### src/rtl/uart_rx_framed.sv
// Configurable-frame oversampling UART receiver: 5..MaxDataBits data bits,
// optional even/odd parity, 1 or 2 stop bits, with false-start, break and resync detection.
module uart_rx_framed #(
    parameter int Oversample  = 16,
    parameter int MaxDataBits = 9
) (
    input  logic                   clk,
    input  logic                   nReset,
    input  logic                   en,
    input  logic                   in,
    input  logic [3:0]             cfgDataBits,
    input  logic [1:0]             cfgParity,
    input  logic                   cfgStop2,
    output logic [MaxDataBits-1:0] data,
    output logic                   done,
    output logic                   parityErr,
    output logic                   frameErr,
    output logic                   syncErr,
    output logic                   breakDet
);
    localparam int CW = $clog2(Oversample);
    localparam logic [CW-1:0] CntTop = CW'(Oversample - 1);
    localparam logic [CW-1:0] CntMid = CW'(Oversample / 2);

    typedef enum logic [2:0] {IDLE, START, DATA, PARITY, STOP1, STOP2, BREAK} stateT;

    stateT                  state;
    logic                   cmp;
    logic [CW-1:0]          sampleCount;
    logic [3:0]             bitCnt;
    logic [3:0]             nBits;
    logic [3:0]             cfgBitsEff;
    logic [MaxDataBits-1:0] shiftReg;
    logic                   parEn;
    logic                   parOdd;
    logic                   stop2;
    logic                   parBit;
    logic                   stopLow;
    logic                   edgeSeen;

    logic fall, rise, lineEdge, lateEdge, midPoint, bitEnd, lastStop, isBreak;

    always_comb begin
        cfgBitsEff = cfgDataBits;
        if (cfgDataBits < 4'd5)
            cfgBitsEff = 4'd5;
        else if (cfgDataBits > 4'(MaxDataBits))
            cfgBitsEff = 4'(MaxDataBits);
    end

    assign fall     = en && !in && cmp;
    assign rise     = en && in && !cmp;
    assign lineEdge = fall || rise;
    assign lateEdge = sampleCount >= CntMid;
    assign midPoint = sampleCount == CntMid;
    // An edge in the second half of a bit is the next bit arriving early.
    assign bitEnd   = (sampleCount == '0) || (lineEdge && !lateEdge);
    assign lastStop = (state == STOP2) || !stop2;
    assign isBreak  = !in && (shiftReg == '0) && !parBit;

    always_ff @(posedge clk or negedge nReset) begin
        if (!nReset) begin
            state       <= IDLE;
            cmp         <= 1'b1;
            sampleCount <= CntTop;
            bitCnt      <= '0;
            nBits       <= 4'd5;
            shiftReg    <= '0;
            parEn       <= 1'b0;
            parOdd      <= 1'b0;
            stop2       <= 1'b0;
            parBit      <= 1'b0;
            stopLow     <= 1'b0;
            edgeSeen    <= 1'b0;
            data        <= '0;
            done        <= 1'b0;
            parityErr   <= 1'b0;
            frameErr    <= 1'b0;
            syncErr     <= 1'b0;
            breakDet    <= 1'b0;
        end else begin
            done      <= 1'b0;
            parityErr <= 1'b0;
            frameErr  <= 1'b0;
            syncErr   <= 1'b0;
            breakDet  <= 1'b0;
            if (en) begin
                cmp <= in;
                case (state)
                    IDLE: begin
                        if (fall) begin
                            state       <= START;
                            sampleCount <= CntTop;
                            edgeSeen    <= 1'b0;
                            bitCnt      <= '0;
                            shiftReg    <= '0;
                            parBit      <= 1'b0;
                            stopLow     <= 1'b0;
                            nBits       <= cfgBitsEff;
                            parEn       <= (cfgParity == 2'd1) || (cfgParity == 2'd2);
                            parOdd      <= cfgParity == 2'd2;
                            stop2       <= cfgStop2;
                        end
                    end
                    BREAK: begin
                        if (rise)
                            state <= IDLE;
                    end
                    default: begin
                        if (state == START && midPoint && in) begin
                            state       <= IDLE;
                            sampleCount <= CntTop;
                        end else if (lineEdge && lateEdge && edgeSeen) begin
                            syncErr     <= 1'b1;
                            state       <= IDLE;
                            sampleCount <= CntTop;
                        end else begin
                            sampleCount <= sampleCount - CW'(1);
                            if (lineEdge && lateEdge)
                                edgeSeen <= 1'b1;
                            if (midPoint) begin
                                case (state)
                                    DATA: begin
                                        for (int unsigned i = 0; i < MaxDataBits; i++)
                                            if (bitCnt == 4'(i))
                                                shiftReg[i] <= in;
                                        bitCnt <= bitCnt + 4'd1;
                                    end
                                    PARITY: parBit <= in;
                                    STOP1, STOP2: begin
                                        if (isBreak) begin
                                            breakDet    <= 1'b1;
                                            state       <= BREAK;
                                            sampleCount <= CntTop;
                                        end else if (lastStop) begin
                                            data        <= shiftReg;
                                            done        <= 1'b1;
                                            frameErr    <= stopLow || !in;
                                            parityErr   <= parEn && ((^shiftReg ^ parBit) != parOdd);
                                            state       <= IDLE;
                                            sampleCount <= CntTop;
                                        end else begin
                                            stopLow <= stopLow || !in;
                                        end
                                    end
                                    default: ;
                                endcase
                            end
                            if (bitEnd) begin
                                sampleCount <= CntTop;
                                edgeSeen    <= 1'b0;
                                case (state)
                                    START:   state <= DATA;
                                    DATA:    if (bitCnt == nBits) state <= parEn ? PARITY : STOP1;
                                    PARITY:  state <= STOP1;
                                    STOP1:   state <= STOP2;
                                    default: state <= IDLE;
                                endcase
                            end
                        end
                    end
                endcase
            end
        end
    end

endmodule

### config.mk
export PLATFORM = asap7
export DESIGN_NAME = uart_rx_framed
export DESIGN_NICKNAME = d
export VERILOG_FILES = /design/src/rtl/uart_rx_framed.sv
export SDC_FILE = /design/constraint.sdc
export NUM_CORES = 1
export LEC_CHECK = 0
export ABC_AREA = 1
export BUFFER_PORTS_ARGS = -buffer_cell BUFx4_ASAP7_75t_R
export CAP_MARGIN = 0
export CORE_MARGIN = 3
export CORE_UTILIZATION = 45
export CORNER = BC
export CTS_CLUSTER_SIZE = 20
export DETAILED_ROUTE_END_ITERATION = 12
export GPL_ROUTABILITY_DRIVEN = 0
export PLACE_DENSITY_LB_ADDON = 0.05
export SYNTH_ARGS = -nofsm -noshare
export SYNTH_HDL_FRONTEND = slang
export SYNTH_SLANG_ARGS = --single-unit
### constraint.sdc
# times in ps, capacitances in fF
create_clock -name clk -period 235 [get_ports clk]
set_input_delay 47 -clock clk [delete_from_list [all_inputs] [get_ports clk]]
set_output_delay 47 -clock clk [all_outputs]
set_load 5 [all_outputs]
==> results.toml, run 1 <==
[outcome]
outcome = "finished, final reports clean"

[worst_setup_path]
cpMostUsedCell = "AO21x1"
path_class = "flip-flop to flip-flop"
cp_max_fo = 18
rr_endpoint = "data[1]"
cp-start-kind = "flip-flop"
crit_arrival_ps = 255
ff2ff_setup_slack_ps = 9
cp-end-kind = "flip-flop"
crit_chain = "INVx4 > NOR2x1 > AO21x1 > OAI21x1 > INVx1 > NAND3x2 > AO21x1"
cp_slowest_cell = "DFFASRHQNx1"
crit_path_max_incr_delay_ps = 60
worst-r2r-cell-count = 7
r2r_start = "state[1]"
required_ps = 264

[floorplanning]
die-area_um2 = 257
initial_core_util_pct = 46.7
io_pins = 25
core-area_um2 = 97.1
die_w_um = 16.0
die_h_um = 16.0
num_rows = 36

[cells_and_area]
final_core_util_pct = 55.3
layout_common_cells = "INVx1, NOR2x1, DFFASRHQNx1, TIEHIx1, NAND2x1"
area.growth.synth_to_final_pct = 18.3
nNetsFinal = 443
antennaDiodeCount = 0
drive_above_1_share_pct = 22.9
fill_cells = 546

[global_route]
grt_pass1_wl_mm = 1.41
grt_max_degree = 46
overflow = 0
grt_usage_pct = 4.12
grt_pass1_vias = 2855

[sta]
max_slew_margin_pct = 63.9
period_share_pct = 96.3
rsz0062_at_grt = "false"
tns_ps = 0
hold_viol = 0
setup_viol = 0
fmaxAchievable_mhz = 4420
slew_viol_final = 0
skew_ps = 4.29
worst_slew_pin_slew_ps = 115
fin_crit_ps = 226

[clocking]
cts_buffers = 5
clk_pin_slew_ps = 30
htreeDepth = 2
cts_tree = "done"
clock_sinks = 45
hold_buffers = 0
cts_buffer_depth = 2
clk_latency_ps = 41
cts_root_buf = "BUFx2"

[drt]
dr.pass1.iters = 3
drc = 0
avgRoutedWirePerCell_um = 1.70
route.m3.wl_um = 427
routed_via_density = 5.89
drtAntennaViolNets = 0
m4_length_um = 45
routed_wl_um = 859
vias = 2976
drtIter0Drc = 40
wl_m2_um = 339

[logic_synthesis]
yosys.area.top_type = "DFFASRHQNx1"
yosys-top-cells-area = "DFFASRHQNx1, NOR2x1, NAND2x1, AO21x1, AOI21x1"
ys.warnings.count = 1
ys_seq_area_share_pct = 37.6
synth_top_area_share_pct = 37.6
synth_ff_type = "DFFASRHQNx1"
synth_cell_types = 31
syn_inst = 344
ys_seq_elements = 45
synth-async-reset-ratio_pct = 100
synth.avg_cell_area_um2 = 0.132
synth_area_um2 = 45.4

[job]
drv_cap = 0

[pwr]
power_w = 0.00178
leakage_nw = 28.0
p_per_area_mw_per_mm2 = 33200
peakVddDrop_mv = 8.52

[min_path]
hp-class = "input port to asynchronous set/reset pin"

[placed_design]
port_buffers = 24
hpwl_um = 699
[what timing repair did]
item	CTS	global route
endpoints found under the setup margin	0	23
gates resized for setup	0	1
setup buffers	0	4
[power breakdown]
group / switching, W / total (W) / internal [W]
Sequential: 0.000122 / 0.000504 / 0.000381
Combinational: 0.000603 / 0.00109 / 0.000492
Clock: 0.0000930 / 0.000185 / 0.0000921
[metal layers]
metal / up-vias / part of all wire (%) / global-route usage, %
M1: 1211 / - / -
M3: 98 / 50 / 8.25
M7: - / 0 / 0
M4: 29 / 5.2 / 1.02
M2: 1638 / 39 / 9.01
M6: 0 / 0 / 0
M5: 0 / 5.4 / 1.66
[worst max-delay path, delay by kind of cell, from the launching register on]
kind	cells	cell delay, ps
buffers and inverters	2	34
DFF	1	60
and+or+nand+nor	2	57
AOI/OAI and AO/OA	3	57
[layout make-up]
| class | count | area, µm² | share of cell area (%) |
|---|---|---|---|
| tie | 45 | 1.97 | 3.67 |
| clock buffer | 8 | 0.904 | 1.68 |
| multi-input combinational | 230 | 24.4 | 45.5 |
| inverter | 58 | 2.67 | 4.97 |
| tap | 72 | 2.10 | 3.91 |
| timing repair buffer | 47 | 4.58 | 8.53 |
| sequential | 45 | 17.1 | 31.8 |
[logic make-up (layout without fill, tap and decap cells)]
group / after synthesis / count (layout) / synth area share [%]
buffers and inverters: 68 / 113 / 8.61
xor gates and xnor gates: 15 / 15 / 5.30
and+or+nand+nor: 135 / 135 / 29.7
AOI/OAI and AO/OA: 80 / 80 / 18.7
DFF: 45 / 45 / 37.6
other: 1 / 45 / 0.0964
[state kept, by name, summed over array words and instances (netlist names)]
| register | count |
|---|---|
| shiftReg | 9 |
| parBit | 1 |
| parOdd | 1 |
| parEn | 1 |
| stopLow | 1 |
| bitCnt | 4 |
| cmp | 1 |
| nBits | 4 |
| data | 9 |
| frameErr | 1 |
| syncErr | 1 |
| sampleCount | 4 |
| parityErr | 1 |
| stop2 | 1 |
| done | 1 |
| edgeSeen | 1 |
| breakDet | 1 |
| state | 3 |
[Yosys cell counts (3+ instances only)]
master / instances
INVx1: 52
NOR2x1: 52
DFFASRHQNx1: 45
NAND2x1: 36
AO21x1: 32
AOI21x1: 20
OAI21x1: 20
NAND3x1: 12
AND2x2: 11
AND3x1: 11
XOR2x2: 10
XNOR2x2: 5
BUFx6f: 4
INVx2: 4
NOR3x1: 4
OA21x2: 4
BUFx2: 3
[per-stage QoR]
step	cell area [µm²]	worst slack, ps	cells	hold slack, ps
after floorplan	47.3	16.0	388	21.2
after global placement	52.4	8.28	493	39.8
after detailed placement	52.4	5.18	493	40.7
after CTS	53.3	4.76	501	15.6
after global routing	53.7	0.171	505	11.5
final	53.7	8.59	505	10.1
[worst max path at each step]
| stage | depth (start not counted) | startpoint | slack, ps | end |
|---|---|---|---|---|
| after global placement | 9 | in | 8 | data[2] |
| after floorplan | 10 | state[2] | 16 | shiftReg[3] |
| after detailed placement | 9 | in | 5 | bitCnt[1] |
| after CTS | 8 | state[2] | 5 | bitCnt[0] |
| final | 7 | state[1] | 9 | data[1] |
| after global routing | 7 | state[1] | 0.2 | data[0] |
No activity file was read; power rests on OpenSTA's default activity.
==> inputs of run 2 (changes only) <==
- SETUP_SLACK_MARGIN: default -> 10.0
==> run 2 against run 1 <==
  * Critical path depth is 2 higher
  * Worst hold slack got worse by 0.075 ps
  * Maximum frequency up 3.5%
==> results.toml, run 2 (synthesis results as in run 1) <==
[outcome]
outcome = "finished, final reports clean"

[global_route]
grt_pass1_vias = 2881
grt_pass1_wl_mm = 1.42
overflow = 0
grt_max_degree = 46
grt_usage_pct = 4.14

[clocking]
cts_tree = "done"
htreeDepth = 2
clk_pin_slew_ps = 31
cts_buffer_depth = 2
cts_buffers = 5
cts_root_buf = "BUFx2"
clk_latency_ps = 41
hold_buffers = 0
clock_sinks = 45

[floorplanning]
core-area_um2 = 97.1
io_pins = 25
num_rows = 36
die_h_um = 16.0
initial_core_util_pct = 46.7
die_w_um = 16.0
die-area_um2 = 257

[cells_and_area]
antennaDiodeCount = 0
layout_common_cells = "INVx1, NOR2x1, DFFASRHQNx1, TIEHIx1, NAND2x1"
reg.largest.list = "data: 9 flops, shiftReg: 9 flops"
drive_above_1_share_pct = 24.6
fill_cells = 542
nNetsFinal = 449
design_area_um2 = 54.4
final_common_cell = "INVx1"
area.growth.synth_to_final_pct = 20.0

[sta]
rsz0062_at_grt = "true"
period_share_pct = 93.1
fin_crit_ps = 219
hold_viol = 0
skew_ps = 4.43
slew_viol_final = 0
hold_ws_ps = 10.0
setup_viol = 0
tns_ps = 0
max_slew_margin_pct = 63.9
fmaxAchievable_mhz = 4570
worst_slew_pin_slew_ps = 115

[pwr]
power_frac_comb_pct = 61.7
clkPwrFrac_pct = 10.3
p_sw_w = 0.000826
peakVddDrop_mv = 8.72
seq_power_share_pct = 28.0
sw_frac_of_total_pct = 45.9
leakage_nw = 29.1
p_per_area_mw_per_mm2 = 33100
intPower_w = 0.000973

[drt]
route.m3.wl_um = 432
drc = 0
m4_length_um = 48
routed_via_density = 5.91
dr.pass1.iters = 3
wl_m2_um = 341
drtIter0Drc = 40
drtAntennaViolNets = 0
avgRoutedWirePerCell_um = 1.70
vias = 3021
routed_wl_um = 869

[worst_setup_path]
worst-r2r-cell-count = 9
path_class = "flip-flop to flip-flop"
cp-start-kind = "flip-flop"
required_ps = 263
cp_max_fo = 8
crit_arrival_ps = 247
cp-end-kind = "flip-flop"

[min_path]
hp-class = "input port to asynchronous set/reset pin"

[job]
drv_cap = 0

[placed_design]
place_area_um2 = 52.4
hpwl_um = 699
port_buffers = 24
## run 2: cell types whose count changed in the layout (fill, tap and decap cells not counted), sizes merged
cell and change:
BUF +6
## run 2: critical path, stage by stage (launching register included)
cell	delay, ps
DFFASRHQNx1	60
INVx4	18
AND3x1	26
AOI21x1	14
NAND2x2	12
AOI21x1	16
BUFx6f	23
NAND3x1	12
NOR2x1	10
NOR2x1	8
## run 2: metrics by stage
stage / utilization, % / worst slack, ps / total power [W] / std cells
after floorplan: - / 16.0 / 0.00146 / 388
after global placement: 53.9 / 8.28 / 0.00159 / 493
after detailed placement: 53.9 / 5.18 / 0.00159 / 493
after CTS: 55.3 / 11.5 / 0.00180 / 505
after global routing: 56.1 / 8.53 / 0.00188 / 511
final: 56.1 / 16.3 / 0.00180 / 511
## run 2: metal layers
metal,global-route usage (%),part of all wire (%)
M2,9.09,39
M3,8.28,50
M4,1.02,5.5
M5,1.66,5.3
M6,0,0
M7,0,0
## run 2: final timing paths
path	startpoint	endpoint	slack [ps]
worst min-delay path	nReset	data[4]	10
worst max register to register	state[1]	shiftReg[2]	16
max in group asynchronous	nReset	nBits[0]	160
worst max-delay path	state[1]	shiftReg[2]	16
worst min register to register	nBits[0]	nBits[0]	41
min in group clk	in	frameErr	17
## run 2: cell type report
class,instances,area [µm²],share of cell area (%)
Tie cell,45,1.97,3.62
Multi-Input combinational cell,230,24.6,45.2
Inverter,58,2.67,4.90
Tap cell,72,2.10,3.86
Timing Repair Buffer,53,5.15,9.45
Clock buffer,8,0.904,1.66
Sequential cell,45,17.1,31.3
## run 2: power groups by stage
| stage | combinational, W | sequential [W] | clock, W |
|---|---|---|---|
| after floorplan | 0.000974 | 0.000482 | 0 |
| after CTS | 0.00110 | 0.000506 | 0.000190 |
| after global placement | 0.00107 | 0.000517 | 0 |
| final | 0.00111 | 0.000504 | 0.000186 |
| after global routing | 0.00117 | 0.000514 | 0.000198 |
| after detailed placement | 0.00108 | 0.000516 | 0 |
## run 2: what timing repair did
| item | CTS | global route |
|---|---|---|
| resized for setup | 1 | 3 |
| cloned | 0 | 1 |
| setup buffers | 4 | 5 |
| pin swaps | 0 | 4 |
| setup endpoints to repair | 19 | 21 |
==> inputs of run 3 (changes only) <==
- SKIP_LAST_GASP: default -> 1
- clock period: 235 -> 210 ps (I/O delays scaled with it)
==> run 3 against run 2 <==
  * The flow now finishes with violations (negative setup slack)
  * Flip-flop and latch count did not move
  * Power increased by 24%
  * Non-clock buffer count up 45
  * Worst setup slack got worse by 18 ps
  * Final area is 9.8% higher
  * Worst hold slack worse by 4.1 ps
  * Wire length up 7.1%
  * Clock-buffer cell count down 1
  * Via count increased by 6.1%
  * Die area unchanged
  * Largest power group unchanged
  * Highest routed layer unchanged
==> results.toml, run 3 (synthesis results as in run 1) <==
[clocking]
cts_root_buf = "BUFx2"
cts_buffers = 5
clk_pin_slew_ps = 32
cts_buffer_depth = 2
clk_latency_ps = 42
htreeDepth = 2
clock_sinks = 45
hold_buffers = 0
cts_tree = "done"

[sta]
setup_viol = 7
hold_ws_ps = 5.91
period_share_pct = 101
rsz0062_at_grt = "true"
worst_slew_pin_slew_ps = 79.0
fin_ws_ps = -1.51
fin_crit_ps = 212
fmaxAchievable_mhz = 4730
skew_ps = 4.44
hold_viol = 0
max_slew_margin_pct = 75.3
slew_viol_final = 0

[cells_and_area]
reg.largest.list = "data: 9 flops, shiftReg: 9 flops"
fill_cells = 570
final_cells = 556
final_common_cell = "BUFx3"
multiInputGateArea_um2 = 25.8
antennaDiodeCount = 0
area.growth.synth_to_final_pct = 31.8
drive_above_1_share_pct = 35.3
seqCellArea_um2 = 17.1
layout_common_cells = "BUFx3, INVx1, DFFASRHQNx1, TIEHIx1, NOR2x1"
nNetsFinal = 494

[pwr]
peakVddDrop_mv = 10.5
leakage_nw = 34.6
p_per_area_mw_per_mm2 = 37300

[worst_setup_path]
critical_path.top_delay_family = "simple AND/OR/NAND/NOR gates"
cp_max_fo = 8
crit_chain = "BUFx3 > NAND2x2 > NOR2x2 > INVx2 > NAND2x2 > NAND2x2 > AOI21x1 > BUFx6f > NAND3x1 > NOR2x1 > NOR2x1"
cp_slowest_cell = "DFFASRHQNx1"
critical_path_buf_inv_count = 3
crit_arrival_ps = 241
path_class = "flip-flop to flip-flop"
required_ps = 239
cp-end-kind = "flip-flop"
cpMostUsedCell = "NAND2x2"
crit_path_max_incr_delay_ps = 51
cp-start-kind = "flip-flop"

[drt]
top_layer = "M5"
avgRoutedWirePerCell_um = 1.67
routed_wl_um = 931
route.m3.wl_um = 477
wl_m2_um = 366
drtIter0Drc = 57
m4_length_um = 53
vias = 3204
drtAntennaViolNets = 0
drc = 0
routed_via_density = 5.76
dr.pass1.iters = 4

[global_route]
grt_pass1_vias = 3024
grt_pass1_wl_mm = 1.50
grt_usage_pct = 4.37
grt_max_degree = 39
overflow = 0

[floorplanning]
die_w_um = 16.0
num_rows = 36
core-area_um2 = 97.1
initial_core_util_pct = 46.7
io_pins = 25
die-area_um2 = 257
die_h_um = 16.0

[outcome]
violations = "negative setup slack"
outcome = "complete, but fails checks"

[placed_design]
port_buffers = 24
dp_cells = 527
hpwl_um = 736

[min_path]
hp-class = "input port to asynchronous set/reset pin"

[job]
drv_cap = 0
==> run 3: final cells by class <==
type / count / share of cell area, %
Clock buffer: 7 / 1.19
Clock inverter: 1 / 0.171
Inverter: 58 / 4.56
Multi-Input combinational cell: 230 / 43.1
Sequential cell: 45 / 28.5
Tap cell: 72 / 3.51
Tie cell: 45 / 3.29
Timing Repair Buffer: 98 / 15.6
==> run 3: timing repair <==
item                                   4_1_cts  5_1_grt
endpoints found under the hold margin        0        0
setup buffers                               12        6
pin swaps                                   13       11
cloned                                       2        1
resized for setup                           16       16
setup endpoints to repair                   34       35
==> run 3: worst register-to-register path: cells and delay by family, from the launching register on <==
family                 cells  stage delay (ps)
AOI/OAI and AO/OA          1               16
buffers and inverters      3               54
DFF                        1               51
and+or+nand+nor            7               78
==> run 3: final timing paths <==
check | endpoint | start | slack [ps] | cells after the start
max | shiftReg[3] | state[0] | -2 | 11
min | data[8] | nReset | 6 | 1
max reg2reg | shiftReg[3] | state[0] | -2 | 11
min reg2reg | nBits[0] | nBits[0] | 40 | 1
max in group asynchronous | shiftReg[1] | nReset | 144 | 2
min in group clk | nBits[0] | cfgDataBits[0] | 24 | 4
==> run 3: stage by stage <==
stage	power [W]	TNS, ps	cell area (µm²)	worst slack [ps]	util [%]
2_1_floorplan	0.00164	-61.1	47.4	-5.14	-
3_3_place_gp	0.00192	-4.72	55.5	-1.46	57.2
3_5_place_dp	0.00193	-2.59	55.5	-0.861	57.2
4_1_cts	0.00218	0	58.3	0.0496	60.0
5_1_grt	0.00232	-111	59.8	-9.02	61.6
6_report	0.00223	-5.73	59.8	-1.51	61.6
==> run 3: layer usage <==
layer | GRT usage (%) | vias to the layer above
M3 | 9.12 | 113
M5 | 1.34 | 0
M6 | 0 | 0
M4 | 0.960 | 29
M7 | 0 | -
M2 | 9.61 | 1752
M1 | - | 1310
==> run 3: power by group <==
part           switching, W  internal (W)
Clock              0.000110     0.0000797
Combinational      0.000791      0.000717
Sequential         0.000104      0.000427
Total               0.00100       0.00122
